<file path="src/rtl/mult_rr_seq_if.sv">
// Request/grant/result bundle shared between two requesters and the
// shared shift-and-add multiplier. The master side drives requests and
// operands; the slave side (the multiplier) returns grants and results.
interface mult_rr_seq_if #(
  parameter int W = 4
);
  logic           req0;
  logic [W-1:0]   A0;
  logic [W-1:0]   B0;
  logic           req1;
  logic [W-1:0]   A1;
  logic [W-1:0]   B1;
  logic           gnt0;
  logic           gnt1;
  logic           busy;
  logic [2*W-1:0] P;
  logic           done;
  logic           done_id;

  modport master (
    output req0, A0, B0, req1, A1, B1,
    input  gnt0, gnt1, busy, P, done, done_id
  );

  modport slave (
    input  req0, A0, B0, req1, A1, B1,
    output gnt0, gnt1, busy, P, done, done_id
  );
endinterface

</file>
<file path="src/rtl/mult_rr_seq.sv">
// Shared sequential shift-and-add multiplier. Two requesters compete
// through a round-robin arbiter; one unsigned W x W multiply runs at a
// time and takes W cycles, followed by a one-cycle done pulse carrying
// the product and the ID of the requester that owns it.
module mult_rr_seq #(
  parameter int W = 4
) (
  input logic          clk,
  input logic          rst,
  mult_rr_seq_if.slave bus
);

  localparam int CW = (W > 1) ? $clog2(W) : 1;

  typedef enum logic [1:0] {
    IDLE = 2'd0,
    CALC = 2'd1,
    DONE = 2'd2
  } state_t;

  state_t         r_state;
  logic [W-1:0]   r_mcand;
  logic [W-1:0]   r_mplr;
  logic [2*W-1:0] r_acc;
  logic [CW-1:0]  r_cnt;
  logic           r_id;
  logic           r_lastId;
  logic [2*W-1:0] r_p;
  logic           r_doneId;
  logic           r_busy;
  logic           r_done;

  logic           w_inIdle;
  logic           w_anyReq;
  logic           w_pick1;
  logic [W-1:0]   w_opA;
  logic [W-1:0]   w_opB;
  logic [2*W-1:0] w_addend;
  logic [2*W-1:0] w_accNext;

  // Arbitration: a lone requester wins outright; on a tie the requester
  // that did not win last time goes next. Grants are only offered in IDLE.
  assign w_inIdle = (r_state == IDLE);
  assign w_anyReq = bus.req0 | bus.req1;
  assign w_pick1  = bus.req1 & (~bus.req0 | ~r_lastId);
  assign w_opA    = w_pick1 ? bus.A1 : bus.A0;
  assign w_opB    = w_pick1 ? bus.B1 : bus.B0;

  // One partial product per cycle: the multiplicand shifted to the weight
  // of the current multiplier bit. 2W bits holds (2^W-1)^2 without loss.
  assign w_addend  = r_mplr[0] ? ({{W{1'b0}}, r_mcand} << r_cnt) : '0;
  assign w_accNext = r_acc + w_addend;

  assign bus.gnt0    = w_inIdle & bus.req0 & ~w_pick1;
  assign bus.gnt1    = w_inIdle & w_pick1;
  assign bus.busy    = r_busy;
  assign bus.P       = r_p;
  assign bus.done    = r_done;
  assign bus.done_id = r_doneId;

  // Control FSM and datapath: capture the winner's operands on the grant
  // edge, accumulate for W cycles, publish the product on entry to DONE.
  always_ff @(posedge clk) begin
    if (rst) begin
      r_state  <= IDLE;
      r_mcand  <= '0;
      r_mplr   <= '0;
      r_acc    <= '0;
      r_cnt    <= '0;
      r_id     <= 1'b0;
      r_lastId <= 1'b1;
      r_p      <= '0;
      r_doneId <= 1'b0;
      r_busy   <= 1'b0;
      r_done   <= 1'b0;
    end else begin
      case (r_state)
        IDLE: begin
          r_done <= 1'b0;
          if (w_anyReq) begin
            r_mcand  <= w_opA;
            r_mplr   <= w_opB;
            r_acc    <= '0;
            r_cnt    <= '0;
            r_id     <= w_pick1;
            r_lastId <= w_pick1;
            r_busy   <= 1'b1;
            r_state  <= CALC;
          end
        end
        CALC: begin
          r_acc  <= w_accNext;
          r_mplr <= r_mplr >> 1;
          r_cnt  <= r_cnt + CW'(1);
          if (r_cnt == CW'(W - 1)) begin
            r_p      <= w_accNext;
            r_doneId <= r_id;
            r_done   <= 1'b1;
            r_state  <= DONE;
          end
        end
        DONE: begin
          r_done  <= 1'b0;
          r_busy  <= 1'b0;
          r_state <= IDLE;
        end
        default: begin
          r_done  <= 1'b0;
          r_busy  <= 1'b0;
          r_state <= IDLE;
        end
      endcase
    end
  end

endmodule

</file>
<file path="src/flat_wrapper.sv">
// flat-port wrapper written by rule: the top's interface ports become plain ports
module mult_rr_seq_flat 
#(
  parameter int W = 4
)
  (clk, rst, bus_req0, bus_A0, bus_B0, bus_req1, bus_A1, bus_B1, bus_gnt0, bus_gnt1, bus_busy, bus_P, bus_done, bus_done_id);
  mult_rr_seq_if #(.W(W)) bus_i ();
  input logic clk;
  input logic rst;
  input wire logic [$bits(bus_i.req0)-1:0] bus_req0;
  input wire logic [$bits(bus_i.A0)-1:0] bus_A0;
  input wire logic [$bits(bus_i.B0)-1:0] bus_B0;
  input wire logic [$bits(bus_i.req1)-1:0] bus_req1;
  input wire logic [$bits(bus_i.A1)-1:0] bus_A1;
  input wire logic [$bits(bus_i.B1)-1:0] bus_B1;
  output wire logic [$bits(bus_i.gnt0)-1:0] bus_gnt0;
  output wire logic [$bits(bus_i.gnt1)-1:0] bus_gnt1;
  output wire logic [$bits(bus_i.busy)-1:0] bus_busy;
  output wire logic [$bits(bus_i.P)-1:0] bus_P;
  output wire logic [$bits(bus_i.done)-1:0] bus_done;
  output wire logic [$bits(bus_i.done_id)-1:0] bus_done_id;
  assign bus_i.req0 = bus_req0;
  assign bus_i.A0 = bus_A0;
  assign bus_i.B0 = bus_B0;
  assign bus_i.req1 = bus_req1;
  assign bus_i.A1 = bus_A1;
  assign bus_i.B1 = bus_B1;
  assign bus_gnt0 = bus_i.gnt0;
  assign bus_gnt1 = bus_i.gnt1;
  assign bus_busy = bus_i.busy;
  assign bus_P = bus_i.P;
  assign bus_done = bus_i.done;
  assign bus_done_id = bus_i.done_id;
  mult_rr_seq #(.W(W)) u_core (.clk(clk), .rst(rst), .bus(bus_i));
endmodule
</file>
<file path="config.mk">
export PLATFORM = asap7
export DESIGN_NAME = mult_rr_seq_flat
export DESIGN_NICKNAME = d
export VERILOG_FILES = /design/src/rtl/mult_rr_seq_if.sv /design/src/rtl/mult_rr_seq.sv /design/src/flat_wrapper.sv
export SDC_FILE = /design/constraint.sdc
export NUM_CORES = 1
export LEC_CHECK = 0
export BUFFER_PORTS_ARGS = -buffer_cell BUFx2_ASAP7_75t_R
export CAP_MARGIN = 20
export CORE_UTILIZATION = 60
export CORNER = BC
export CTS_CLUSTER_DIAMETER = 50
export DETAILED_ROUTE_END_ITERATION = 16
export GPL_TIMING_DRIVEN = 0
export PLACE_DENSITY = 0.88
export SLEW_MARGIN = 20
export SYNTH_ARGS = -nofsm -noshare
export SYNTH_HDL_FRONTEND = slang
export SYNTH_SLANG_ARGS = --single-unit
</file>
<file path="constraint.sdc">
# times in ps, capacitances in fF
create_clock -name clk -period 940 [get_ports clk]
set_input_delay 47 -clock clk [delete_from_list [all_inputs] [get_ports clk]]
set_output_delay 47 -clock clk [all_outputs]
set_load 2 [all_outputs]
</file>
Word-level counts from Yosys, hierarchy flattened
Cells that the tools add are included.
{"block": "word_totals", "reg_bits": 33, "latch_bits": 0, "ram_bits": 0, "rom_bits": 0, "input_bits": 20, "out_inout_bits": 13, "elab_cells": 50, "memories": 0}
{"block": "classes", "addsub": 2, "mul": 0, "n_div": 0, "order_cmp": 0, "n_eq_ne": 4, "shift": 1, "mux": 14, "bitwise_logic": 10, "reduce_logical": 8}
{"cell": "8-bit 2-to-1 mux", "count": 2}
{"cell": "8-bit case mux with 2 select lines", "count": 1}
{"cell": "4-bit 2-to-1 mux", "count": 3}
{"cell": "2-bit AND reduction", "count": 5}
{"cell": "8-bit adder", "count": 1}
{"cell": "2-bit case mux with 2 select lines", "count": 2}
{"cell": "4-bit case mux with 2 select lines", "count": 1}
{"cell": "4-bit by 2-bit left shift with 8-bit output", "count": 1}
{"cell": "2-bit 2-to-1 mux", "count": 3}
{"cell": "1-bit bitwise AND", "count": 4}
{"cell": "1-bit NOT", "count": 4}
{"cell": "2-bit by 1-bit adder with 2-bit output (second input constant)", "count": 1}
{"cell": "2-bit by 1-bit == test with 1-bit output (second input constant)", "count": 1}
{"cell": "2-bit == test (second input constant)", "count": 1}
{"cell": "2-bit zero test", "count": 1}
{"cell": "2-bit by 1-bit inequality test with 1-bit output (second input constant)", "count": 1}
{"cell": "2-bit inequality test (second input constant)", "count": 1}
{"cell": "1-bit bitwise OR", "count": 2}
{"cell": "1-bit case mux with 2 select lines", "count": 1}
{"cell": "2-bit nonzero test", "count": 1}
{"cell": "2-bit OR reduction", "count": 1}
{"cell": "1-bit 2-to-1 mux", "count": 1}

Logic depth before layout (Yosys ltp)
Gate-level depths: netlist of the first run.
{"block": "logic_depth", "word_depth": 6, "mapped_depth": 14, "depth_no_buf": 13}

Worst setup path after synthesis of the first run
OpenSTA, ideal clock, no wires.
{"block": "synth_path", "kind": "reg2reg", "startpoint": "reg u_core.r_mplr[0]", "endpoint": "reg u_core.r_acc[7]", "setup_ps": 13.5, "t_arrival_ps": 314.7, "required_time_ps": 926.5, "slack_ps": 611.8, "path_stages_with_launch": 15, "n_path_buf": 1, "synth_period_minus_slack_ps": 328.2, "cell_sequence": "DFFHQNx1 > BUFx6f > INVx1 > NAND2x1 > OR3x1 > OR2x2 > FAx1 > FAx1 > OR3x1 > OA22x2 > AO31x2 > MAJx2 > OA21x2 > XNOR2x1 > OAI22x1"}
{"block": "synth_between", "elab_chain_len": 3}
{"element": "start, declared", "line_no": "mult_rr_seq.sv:23", "source": "logic [W-1:0] r_mplr;"}
{"element": "start signal, assigned", "line_no": "mult_rr_seq.sv:82", "source": "r_mplr <= w_opB;"}
{"element": "start signal, assigned", "line_no": "mult_rr_seq.sv:93", "source": "r_mplr <= r_mplr >> 1;"}
{"element": "8-bit 2-to-1 mux", "line_no": "mult_rr_seq.sv:51", "source": "assign w_addend = r_mplr[0] ? ({{W{1'b0}}, r_mcand} << r_cnt) : '0;"}
{"element": "8-bit adder", "line_no": "mult_rr_seq.sv:52", "source": "assign w_accNext = r_acc + w_addend;"}
{"element": "8-bit case mux with 2 select lines", "line_no": "mult_rr_seq.sv:77", "source": "case (r_state)"}
{"element": "end signal, assigned", "line_no": "mult_rr_seq.sv:92", "source": "r_acc <= w_accNext;"}
{"element": "end, declared", "line_no": "mult_rr_seq.sv:24", "source": "logic [2*W-1:0] r_acc;"}
Every way passes these cells.
A chain may end at the register's enable or synchronous reset.

Worst setup path after layout of the first run
Same ends and word-level chain as after synthesis.

==> results.py, run 1 <==
metrics = {
    "finish": {
        "antenna_cells": 0,
        "drive_above_1_share": 0.4465,
        "area_growth_pct": 16.04,
        "nNetsFinal": 293,
    },
    "detailed_routing": {
        "dr.pass1.iters": 3,
        "wl_m4_um": 45,
        "wl_per_cell_um": 1.592,
        "drt_first_iter_violations": 46,
        "wl_m2_um": 188,
        "dr_wl_m3_um": 262,
        "postRouteAntennaNets": 0,
        "drt_wl_total_um": 511,
        "drc_errors": 0,
        "viasPerCell": 6.592,
        "vias": 2116,
    },
    "power_and_ir_drop": {
        "peakVddDrop_v": 0.0009736,
        "clkPwrFrac": 0.296,
        "p_per_area_nw_per_um2": 4252,
        "pwr-share-comb": 0.258,
        "seq_power_share": 0.446,
        "p_leak_nw": 23.12,
        "p_switching_mw": 0.04238,
        "total_power_mw": 0.1448,
        "intPower_mw": 0.1024,
        "switching_share": 0.2926,
    },
    "floorplan": {
        "die_area_um2": 80.87,
        "row_count": 25,
        "dieWidth_um": 8.993,
        "boundaryPins": 33,
        "core_area_um2": 47.02,
        "start_util": 0.6242,
        "die_h_um": 8.993,
    },
    "min_path": {
        "min_path_type": "primary input to flop",
        "holdCritStartpoint": "bus_B0[2]",
        "hold-path-endpoint": "u_core.r_mplr[2]",
        "min_path_cells": 4,
    },
    "timing": {
        "setup_violations": 0,
        "rsz0062_at_grt": "false",
        "period_share": 0.3722,
        "finalWorstSetupSlack_ps": 590.1,
        "hold_viol": 0,
        "maxSlewHeadroom": 0.8106,
        "min_period_ps": 349.9,
        "slew_viol_final": 0,
        "fin_skew_ps": 3.447,
        "tns_ps": 0,
        "tightest_slew_ps": 60.62,
        "max_freq_ghz": 2.858,
    },
    "cts": {
        "cts.sinks": 33,
        "root_buffer": "BUFx2",
        "cts_tree": "done",
        "holdBufCountCts": 0,
        "cts_htree_levels": 2,
        "clkTransAtPathRegs_ps": 24,
        "postCtsSetupRepairBufs": 0,
        "cts_resized": 0,
        "clk_latency_ps": 39,
        "clockBufferDepth": 2,
        "numCtsBuffers": 5,
    },
    "status": {
        "status": "finished, final reports clean",
    },
    "setup_path": {
        "path_delay_family": "adder cells",
        "critPathLaunchType": "flop",
        "critical_path.slowest_cell": "DFFHQNx1",
        "crit_arrival_ps": 377,
        "max_stage_delay_ps": 43,
        "reg2regPathDepth": 14,
        "r2r_end": "u_core.r_acc[7]",
        "crit_fanout": 10,
        "critical_path_buf_inv_count": 2,
        "path_cells": "BUFx6f > INVx1 > NAND2x1 > OR3x1 > OR2x2 > FAx1 > FAx1 > OR3x1 > OA22x2 > AO31x2 > MAJx2 > OA21x2 > XNOR2x1 > OAI22x1",
        "crit_type": "flop to flop",
        "setup.worst_path.end_class": "flop",
        "required_ps": 967,
        "reg2reg_slack_ps": 590,
        "worstReg2RegStart": "u_core.r_mplr[0]",
    },
    "global_route": {
        "grtUsagem3": 0.1713,
        "m4_usage": 0.03882,
        "grt_pass1_vias": 1943,
        "gr-usage-m2": 0.1699,
        "grt_start_max_net_pins": 11,
        "grt_pass1_wl_um": 849,
        "busiest_layer": "M3",
        "gr-total-overflow": 0,
        "grtUsageTotal": 0.08331,
    },
    "placed_design": {
        "io_buffers": 32,
        "place.gp.congestion": 0.5487,
        "hpwl_um": 400.7,
        "place_ws_ps": 595.4,
    },
    "run": {
        "maxCapViolations": 0,
    },
    "logic_synthesis": {
        "syn-cell-area_um2": 29.35,
        "synth.yosys.seq_area_share": 0.3279,
        "synth_cell_types": 36,
        "synth_fp_nets": 254,
        "syn_area_per_cell_um2": 0.1265,
        "ys_warn_count": 1,
        "synthCells": 232,
        "ys_seq_elements": 33,
    },
}
-- Yosys cell counts --
cell type / number / area (um2)
AND3x2: 1 / 0.1021
NOR2x1: 12 / 1.050
OA22x2: 1 / 0.1458
INVx4: 1 / 0.08748
AOI21x1: 6 / 0.6998
AND3x1: 5 / 0.4374
BUFx2: 6 / 0.4374
MAJx2: 4 / 0.5249
OR2x6: 1 / 0.1750
AOI211x1: 1 / 0.1750
AO32x1: 1 / 0.1166
AND2x4: 1 / 0.1458
OR4x2: 1 / 0.1166
AO31x2: 1 / 0.2333
AO21x1: 12 / 1.050
OR2x2: 8 / 0.6998
OAI21x1: 5 / 0.5832
OR3x1: 17 / 1.487
INVx1: 25 / 1.094
OA21x2: 11 / 1.123
BUFx3: 1 / 0.08748
FAx1: 2 / 0.4082
OAI22x1: 5 / 0.7290
AO22x1: 2 / 0.2624
OR4x1: 6 / 0.6124
AND4x1: 3 / 0.3062
XNOR2x1: 2 / 0.3499
OA222x2: 4 / 0.6998
XNOR2x2: 4 / 0.6415
BUFx6f: 4 / 0.5832
AND2x2: 17 / 1.487
INVx8: 1 / 0.1458
OA211x2: 14 / 1.633
DFFHQNx1: 33 / 9.623
NAND2x1: 13 / 1.137
XOR2x2: 1 / 0.1604
-- power by group through the flow --
stage | sequential [mW] | combinational (mW) | clock [mW]
3_3_place_gp | 0.0667 | 0.0368 | 0
6_report | 0.0647 | 0.0373 | 0.0429
2_1_floorplan | 0.0663 | 0.0318 | 0
5_1_grt | 0.0650 | 0.0388 | 0.0444
4_1_cts | 0.0646 | 0.0373 | 0.0428
3_5_place_dp | 0.0668 | 0.0372 | 0
-- stage by stage --
stage	hold slack (ps)	cells	util	area [um2]
after global placement	35.50	314	0.7048	33.14
after floorplan	34.43	232	-	29.35
after CTS	36.02	321	0.7243	34.06
final	36.26	321	0.7243	34.06
after detailed placement	35.90	314	0.7048	33.14
after global routing	35.30	321	0.7243	34.06
-- metal layers --
layer  vias to the layer above  part of all wire
M1                         874                 -
M2                        1131              0.37
M3                          99              0.51
M4                          12             0.088
M5                           0             0.027
M6                           0                 0
M7                           -                 0
-- layout make-up --
| class | instances | area (um2) |
|---|---|---|
| plain buffers | 11 | 1.108 |
| clock buffers | 7 | 0.9185 |
| fillers | 238 | 12.96 |
| inverters | 27 | 1.327 |
| multi-input cells | 161 | 17.29 |
| flip-flops and latches | 33 | 9.623 |
| well taps | 50 | 1.458 |
| repair buffers | 32 | 2.333 |
-- sequential cells by signal (all words and copies together), names as in the netlist, 2 cells and up --
signal / count
u_core.bus.P: 8
u_core.r_acc: 8
u_core.r_mcand: 4
u_core.r_mplr: 4
u_core.r_cnt: 2
u_core.r_state: 2
-- layout by cell type, fill, tap and decap left out, types with 2 or more instances in the layout --
cell type,Yosys,final
OAI21x1,5,5
AND2x2,17,17
BUFx6f,4,4
XNOR2x2,4,4
AO21x1,12,12
DFFHQNx1,33,33
XNOR2x1,2,2
BUFx2,6,43
OA222x2,4,4
OR3x1,17,17
AOI21x1,6,6
MAJx2,4,4
OA21x2,11,11
AO22x1,2,2
NAND2x1,13,13
AND4x1,3,3
FAx1,2,2
OR2x2,8,8
AND3x1,5,5
OA211x2,14,14
INVx1,25,25
OR4x1,6,6
NOR2x1,12,12
OAI22x1,5,5
-- worst max-delay path by stage --
| stage | start | end | cells after the start |
|---|---|---|---|
| after CTS | u_core.r_mplr[0] | u_core.r_acc[7] | 14 |
| final | u_core.r_mplr[0] | u_core.r_acc[7] | 14 |
| after detailed placement | u_core.r_mplr[0] | u_core.r_acc[7] | 14 |
| after floorplan | u_core.r_mplr[0] | u_core.r_acc[7] | 14 |
| after global routing | u_core.r_mplr[0] | u_core.r_acc[7] | 14 |
| after global placement | u_core.r_mplr[0] | u_core.r_acc[7] | 14 |
-- worst min-delay path, delay by kind of cell --
family          cells  cell delay [ps]
compound gates      2               24
buf+inv             1               11
simple gates        1                6
-- cells by family after synthesis --
logic type | after synthesis | synth area share
simple gates | 85 | 0.2643
fa+ha+maj | 6 | 0.03179
buf+inv | 38 | 0.08296
compound gates | 63 | 0.2538
xor+xnor | 7 | 0.03924
flops | 33 | 0.3279
Power figures use the tool's default switching activity.
==> inputs of run 2 (changes only) <==
--- a/config.mk
+++ b/config.mk
@@ -7,12 +7,12 @@
 export LEC_CHECK = 0
 export BUFFER_PORTS_ARGS = -buffer_cell BUFx2_ASAP7_75t_R
 export CAP_MARGIN = 20
-export CORE_UTILIZATION = 60
+export CORE_UTILIZATION = 57
 export CORNER = BC
 export CTS_CLUSTER_DIAMETER = 50
 export DETAILED_ROUTE_END_ITERATION = 16
 export GPL_TIMING_DRIVEN = 0
-export PLACE_DENSITY = 0.88
+export PLACE_DENSITY = 0.85
 export SLEW_MARGIN = 20
 export SYNTH_ARGS = -nofsm -noshare
 export SYNTH_HDL_FRONTEND = slang
==> constraint.sdc (replaced) <==
# times in ps, capacitances in fF
create_clock -name clk -period 340 [get_ports clk]
set_input_delay 17 -clock clk [delete_from_list [all_inputs] [get_ports clk]]
set_output_delay 17 -clock clk [all_outputs]
set_load 2 [all_outputs]
==> results.py, run 2 (synthesis gave the netlist of run 1 again) <==
metrics = {
    "placed_design": {
        "hpwl_um": 410.1,
        "dp.cells": 316,
        "place_area_um2": 33.20,
        "place_ws_ps": -2.131,
        "place.gp.congestion": 0.5551,
        "io_buffers": 32,
    },
    "floorplan": {
        "core_area_um2": 50.04,
        "die_h_um": 9.175,
        "dieWidth_um": 9.175,
        "row_count": 26,
        "die_area_um2": 84.18,
        "boundaryPins": 33,
        "start_util": 0.5865,
    },
    "timing": {
        "hold_viol": 0,
        "rsz0062_at_grt": "false",
        "fin_skew_ps": 4.057,
        "period_share": 0.9603,
        "min_period_ps": 326.5,
        "tns_ps": 0,
        "holdWs_ps": 5.709,
        "slew_viol_final": 0,
        "setup_violations": 0,
        "tightest_slew_ps": 60.91,
        "maxSlewHeadroom": 0.8096,
        "max_freq_ghz": 3.063,
        "finalWorstSetupSlack_ps": 13.48,
    },
    "detailed_routing": {
        "drt_first_iter_violations": 50,
        "vias": 2194,
        "viasPerCell": 6.709,
        "postRouteAntennaNets": 0,
        "drt_wl_total_um": 520,
        "wl_m2_um": 189,
        "drc_errors": 0,
        "dr_wl_m3_um": 253,
        "dr.pass1.iters": 4,
        "wl_m4_um": 57,
        "wl_per_cell_um": 1.590,
    },
    "setup_path": {
        "reg2reg_slack_ps": 13,
        "crit_type": "flop to flop",
        "reg2regPathDepth": 14,
        "r2r_end": "u_core.r_acc[7]",
        "crit_fanout": 10,
        "setup.worst_path.end_class": "flop",
        "crit_arrival_ps": 355,
        "startpoint": "u_core.r_mplr[0]",
        "critPathLaunchType": "flop",
        "path_delay_family": "simple AND/OR/NAND/NOR gates",
        "critical_path.slowest_cell": "DFFHQNx1",
        "required_ps": 368,
        "max_stage_delay_ps": 43,
        "path_cells": "BUFx6f > INVx1 > NAND2x1 > OR3x1 > OR2x2 > FAx1 > FAx1 > OR3x1 > OA22x2 > AO31x2 > MAJx2 > OA21x2 > XNOR2x1 > OAI22x1",
        "worstReg2RegStart": "u_core.r_mplr[0]",
        "critical_path_buf_inv_count": 2,
    },
    "cts": {
        "cts_htree_levels": 2,
        "cts.sinks": 33,
        "holdBufCountCts": 0,
        "cts_tree": "done",
        "clkTransAtPathRegs_ps": 25,
        "numCtsBuffers": 5,
        "clockBufferDepth": 2,
        "root_buffer": "BUFx2",
        "clk_latency_ps": 40,
    },
    "finish": {
        "final_common_cell": "BUFx2",
        "design_area_um2": 34.09,
        "finish.utilization": 0.6812,
        "stdcell_count": 327,
        "nNetsFinal": 296,
        "area_growth_pct": 16.14,
        "drive_above_1_share": 0.4545,
        "final_cell_mix": "BUFx2 (43), DFFHQNx1 (33), INVx1 (25), OR3x1 (17), AND2x2 (17)",
        "antenna_cells": 0,
    },
    "global_route": {
        "grtUsagem3": 0.1564,
        "grt_start_max_net_pins": 13,
        "grtUsageTotal": 0.07901,
        "gr-usage-m2": 0.1596,
        "m4_usage": 0.03784,
        "grt_pass1_vias": 2046,
        "busiest_layer": "M2",
        "gr-total-overflow": 0,
        "grt_pass1_wl_um": 874,
    },
    "min_path": {
        "min_path_cells": 4,
        "hold-path-endpoint": "u_core.r_mplr[2]",
        "min_path_type": "primary input to flop",
        "holdCritStartpoint": "bus_B0[2]",
    },
    "power_and_ir_drop": {
        "total_power_mw": 0.3671,
        "peakVddDrop_v": 0.002247,
        "p_leak_nw": 23.18,
        "p_per_area_nw_per_um2": 10770,
    },
    "run": {
        "maxCapViolations": 0,
    },
    "status": {
        "status": "finished, final reports clean",
    },
}
-- run 2: changes by cell type in the layout (fill, tap and decap cells not counted) --
cell	before	now
BUFx4f	1	0
INVx3	0	2
BUFx24	1	0
INVx6	0	1
BUFx3	1	4
-- run 2: cell type report --
class                   instances  area (um2)
multi-input cells             161       17.29
fillers                       279       15.95
flip-flops and latches         33       9.623
repair buffers                 35       2.595
well taps                      52       1.516
inverters                      27       1.327
plain buffers                  11       1.108
clock buffers                   5      0.3645
clock inverters                 3      0.2624
-- run 2: per-layer routing --
| layer | vias to the layer above | part of all wire |
|---|---|---|
| M4 | 23 | 0.11 |
| M5 | 0 | 0.038 |
| M3 | 132 | 0.49 |
| M2 | 1157 | 0.36 |
| M6 | 0 | 0 |
| M1 | 882 | - |
| M7 | - | 0 |
-- run 2: worst max path at each step --
stage,to,slack [ps],cells past startpoint
after floorplan,u_core.r_acc[7],12,14
after global placement,u_core.r_acc[7],0.3,14
after detailed placement,u_core.r_acc[7],-2,14
after CTS,u_core.r_acc[7],5,14
after global routing,u_core.r_acc[7],3,14
final,u_core.r_acc[7],13,14
-- run 2: where the power goes --
group          total (mW)  internal, mW  switching (mW)
clock network      0.0851        0.0261          0.0590
logic               0.103        0.0517          0.0517
registers           0.179         0.166          0.0126
total               0.367         0.244           0.123
-- run 2: what timing repair did --
item	in CTS	in global routing
resized for setup	0	0
endpoints found under the setup margin	1	1
pin swaps	1	3
cloned	0	0
setup buffers	1	2
-- run 2: worst min-delay path, cell delays in order --
cell and delay, ps:
BUFx2 11, AOI21x1 7, OA222x2 17, NOR2x1 6
==> inputs of run 3 (changes only) <==
--- a/config.mk
+++ b/config.mk
@@ -7,12 +7,13 @@
 export LEC_CHECK = 0
 export BUFFER_PORTS_ARGS = -buffer_cell BUFx2_ASAP7_75t_R
 export CAP_MARGIN = 20
-export CORE_UTILIZATION = 57
+export CORE_UTILIZATION = 30
 export CORNER = BC
 export CTS_CLUSTER_DIAMETER = 50
 export DETAILED_ROUTE_END_ITERATION = 16
 export GPL_TIMING_DRIVEN = 0
-export PLACE_DENSITY = 0.85
+export MAX_ROUTING_LAYER = M5
+export PLACE_DENSITY = 0.53
 export SLEW_MARGIN = 20
 export SYNTH_ARGS = -nofsm -noshare
 export SYNTH_HDL_FRONTEND = slang
==> results.py, run 3 (synthesis gave the netlist of run 1 again) <==
metrics = {
    "detailed_routing": {
        "postRouteAntennaNets": 0,
        "vias": 2134,
        "dr_wl_m3_um": 260,
        "viasPerCell": 6.115,
        "drc_errors": 0,
        "dr.pass1.iters": 2,
        "wl_per_cell_um": 1.596,
        "drt_first_iter_violations": 31,
        "wl_m4_um": 25,
        "drt_wl_total_um": 557,
        "wl_m2_um": 257,
    },
    "status": {
        "status": "finished, final reports clean",
    },
    "finish": {
        "drive_above_1_share": 0.4585,
        "final_common_cell": "BUFx2",
        "nNetsFinal": 298,
        "seq_area_um2": 9.623,
        "multiInputGateArea_um2": 17.29,
        "nFillCells": 502,
        "area_growth_pct": 19.82,
        "antenna_cells": 0,
        "final_cell_mix": "BUFx2 (45), DFFHQNx1 (33), INVx1 (25), OR3x1 (17), AND2x2 (17)",
    },
    "placed_design": {
        "io_buffers": 32,
        "place_ws_ps": -3.498,
        "hpwl_um": 443.1,
        "place.gp.congestion": 0.5434,
    },
    "floorplan": {
        "die_area_um2": 141.4,
        "die_h_um": 11.89,
        "start_util": 0.3072,
        "dieWidth_um": 11.89,
        "row_count": 36,
        "core_area_um2": 95.53,
        "boundaryPins": 33,
    },
    "setup_path": {
        "reg2regPathDepth": 14,
        "required_ps": 368,
        "setup.worst_path.end_class": "flop",
        "crit_type": "flop to flop",
        "critPathLaunchType": "flop",
        "critical_path.slowest_cell": "DFFHQNx1",
        "path_depth": 14,
        "crit_fanout": 4,
        "max_stage_delay_ps": 43,
        "crit_arrival_ps": 358,
        "critical_path_buf_inv_count": 2,
        "path_cells": "BUFx6f > INVx1 > NAND2x1 > OR3x1 > OR2x2 > FAx1 > FAx1 > OR3x1 > OA22x2 > AO31x2 > MAJx2 > OA21x2 > XNOR2x1 > OAI22x1",
        "path_delay_family": "simple AND/OR/NAND/NOR gates",
    },
    "global_route": {
        "gr-total-overflow": 0,
        "grtUsageTotal": 0.06541,
        "grt_start_max_net_pins": 11,
        "grt_pass1_vias": 2004,
        "grt_pass1_wl_um": 902,
    },
    "min_path": {
        "min_path_cells": 4,
        "min_path_type": "primary input to flop",
    },
    "power_and_ir_drop": {
        "peakVddDrop_v": 0.002030,
        "seq_power_share": 0.444,
        "switching_share": 0.2916,
        "pwr-share-comb": 0.260,
        "p_per_area_nw_per_um2": 11430,
        "intPower_mw": 0.2847,
        "p_switching_mw": 0.1172,
        "clkPwrFrac": 0.296,
        "p_leak_nw": 23.72,
    },
    "timing": {
        "fin_skew_ps": 3.039,
        "tns_ps": 0,
        "tightest_slew_ps": 58.38,
        "setup_violations": 0,
        "max_freq_ghz": 3.031,
        "hold_viol": 0,
        "maxSlewHeadroom": 0.8175,
        "period_share": 0.9704,
        "rsz0062_at_grt": "false",
        "slew_viol_final": 0,
        "finalWorstSetupSlack_ps": 10.07,
        "min_period_ps": 329.9,
        "holdWs_ps": 6.549,
    },
    "cts": {
        "clk_latency_ps": 39,
        "cts.sinks": 33,
        "cts_resized": 0,
        "cts_htree_levels": 2,
        "numCtsBuffers": 5,
        "root_buffer": "BUFx2",
        "clockBufferDepth": 2,
        "clkTransAtPathRegs_ps": 24,
        "cts_tree": "done",
    },
    "run": {
        "maxCapViolations": 0,
    },
}
## run 3: changes by cell type in the layout (fill, tap and decap cells not counted), sizes merged
cell  delta
INV      -3
BUF      +5
## run 3: final timing paths
check                                      start                to  slack (ps)
worst max-delay path            u_core.r_mplr[0]   u_core.r_acc[7]          10
worst min-delay path                   bus_B0[1]  u_core.r_mplr[1]           7
worst max register to register  u_core.r_mplr[0]   u_core.r_acc[7]          10
worst min register to register   u_core.r_acc[2]   u_core.r_acc[2]          37
## run 3: cell type report
| class | instances | area share |
|---|---|---|
| repair buffers | 37 | 0.07877 |
| multi-input cells | 161 | 0.4917 |
| clock buffers | 8 | 0.02695 |
| flip-flops and latches | 33 | 0.2736 |
| well taps | 72 | 0.05970 |
| inverters | 27 | 0.03773 |
| plain buffers | 11 | 0.03151 |
## run 3: what timing repair did
action / 4_1_cts / 5_1_grt
pin swaps: 3 / 3
cloned: 0 / 0
setup buffers: 1 / 4
hold buffers: 0 / 0
setup endpoints to repair: 1 / 2
## run 3: per-layer routing
metal | GRT usage | share of wire
M2 | 0.1181 | 0.46
M3 | 0.09693 | 0.47
M4 | 0.01648 | 0.045
M5 | 0.01378 | 0.023
M6 | - | 0
M7 | - | 0
## run 3: tightest hold or removal path: cells and delay by family
kind	cells	cell delay, ps
compound gates	2	23
buf+inv	1	11
simple gates	1	6
## run 3: power groups by stage
stage	Clock (mW)	Sequential (mW)	Combinational, mW
2_1_floorplan	0	0.183	0.0880
6_report	0.119	0.179	0.104
4_1_cts	0.121	0.179	0.104
3_5_place_dp	0	0.185	0.104
5_1_grt	0.125	0.180	0.109
3_3_place_gp	0	0.185	0.103
## run 3: stage by stage
step | instance area, um2 | total power [mW] | util | cells
after floorplan | 29.35 | 0.2714 | - | 232
after global placement | 33.78 | 0.2880 | 0.3536 | 336
after detailed placement | 33.78 | 0.2884 | 0.3536 | 336
after CTS | 34.82 | 0.4036 | 0.3645 | 345
after global routing | 35.17 | 0.4144 | 0.3681 | 349
final | 35.17 | 0.4019 | 0.3681 | 349
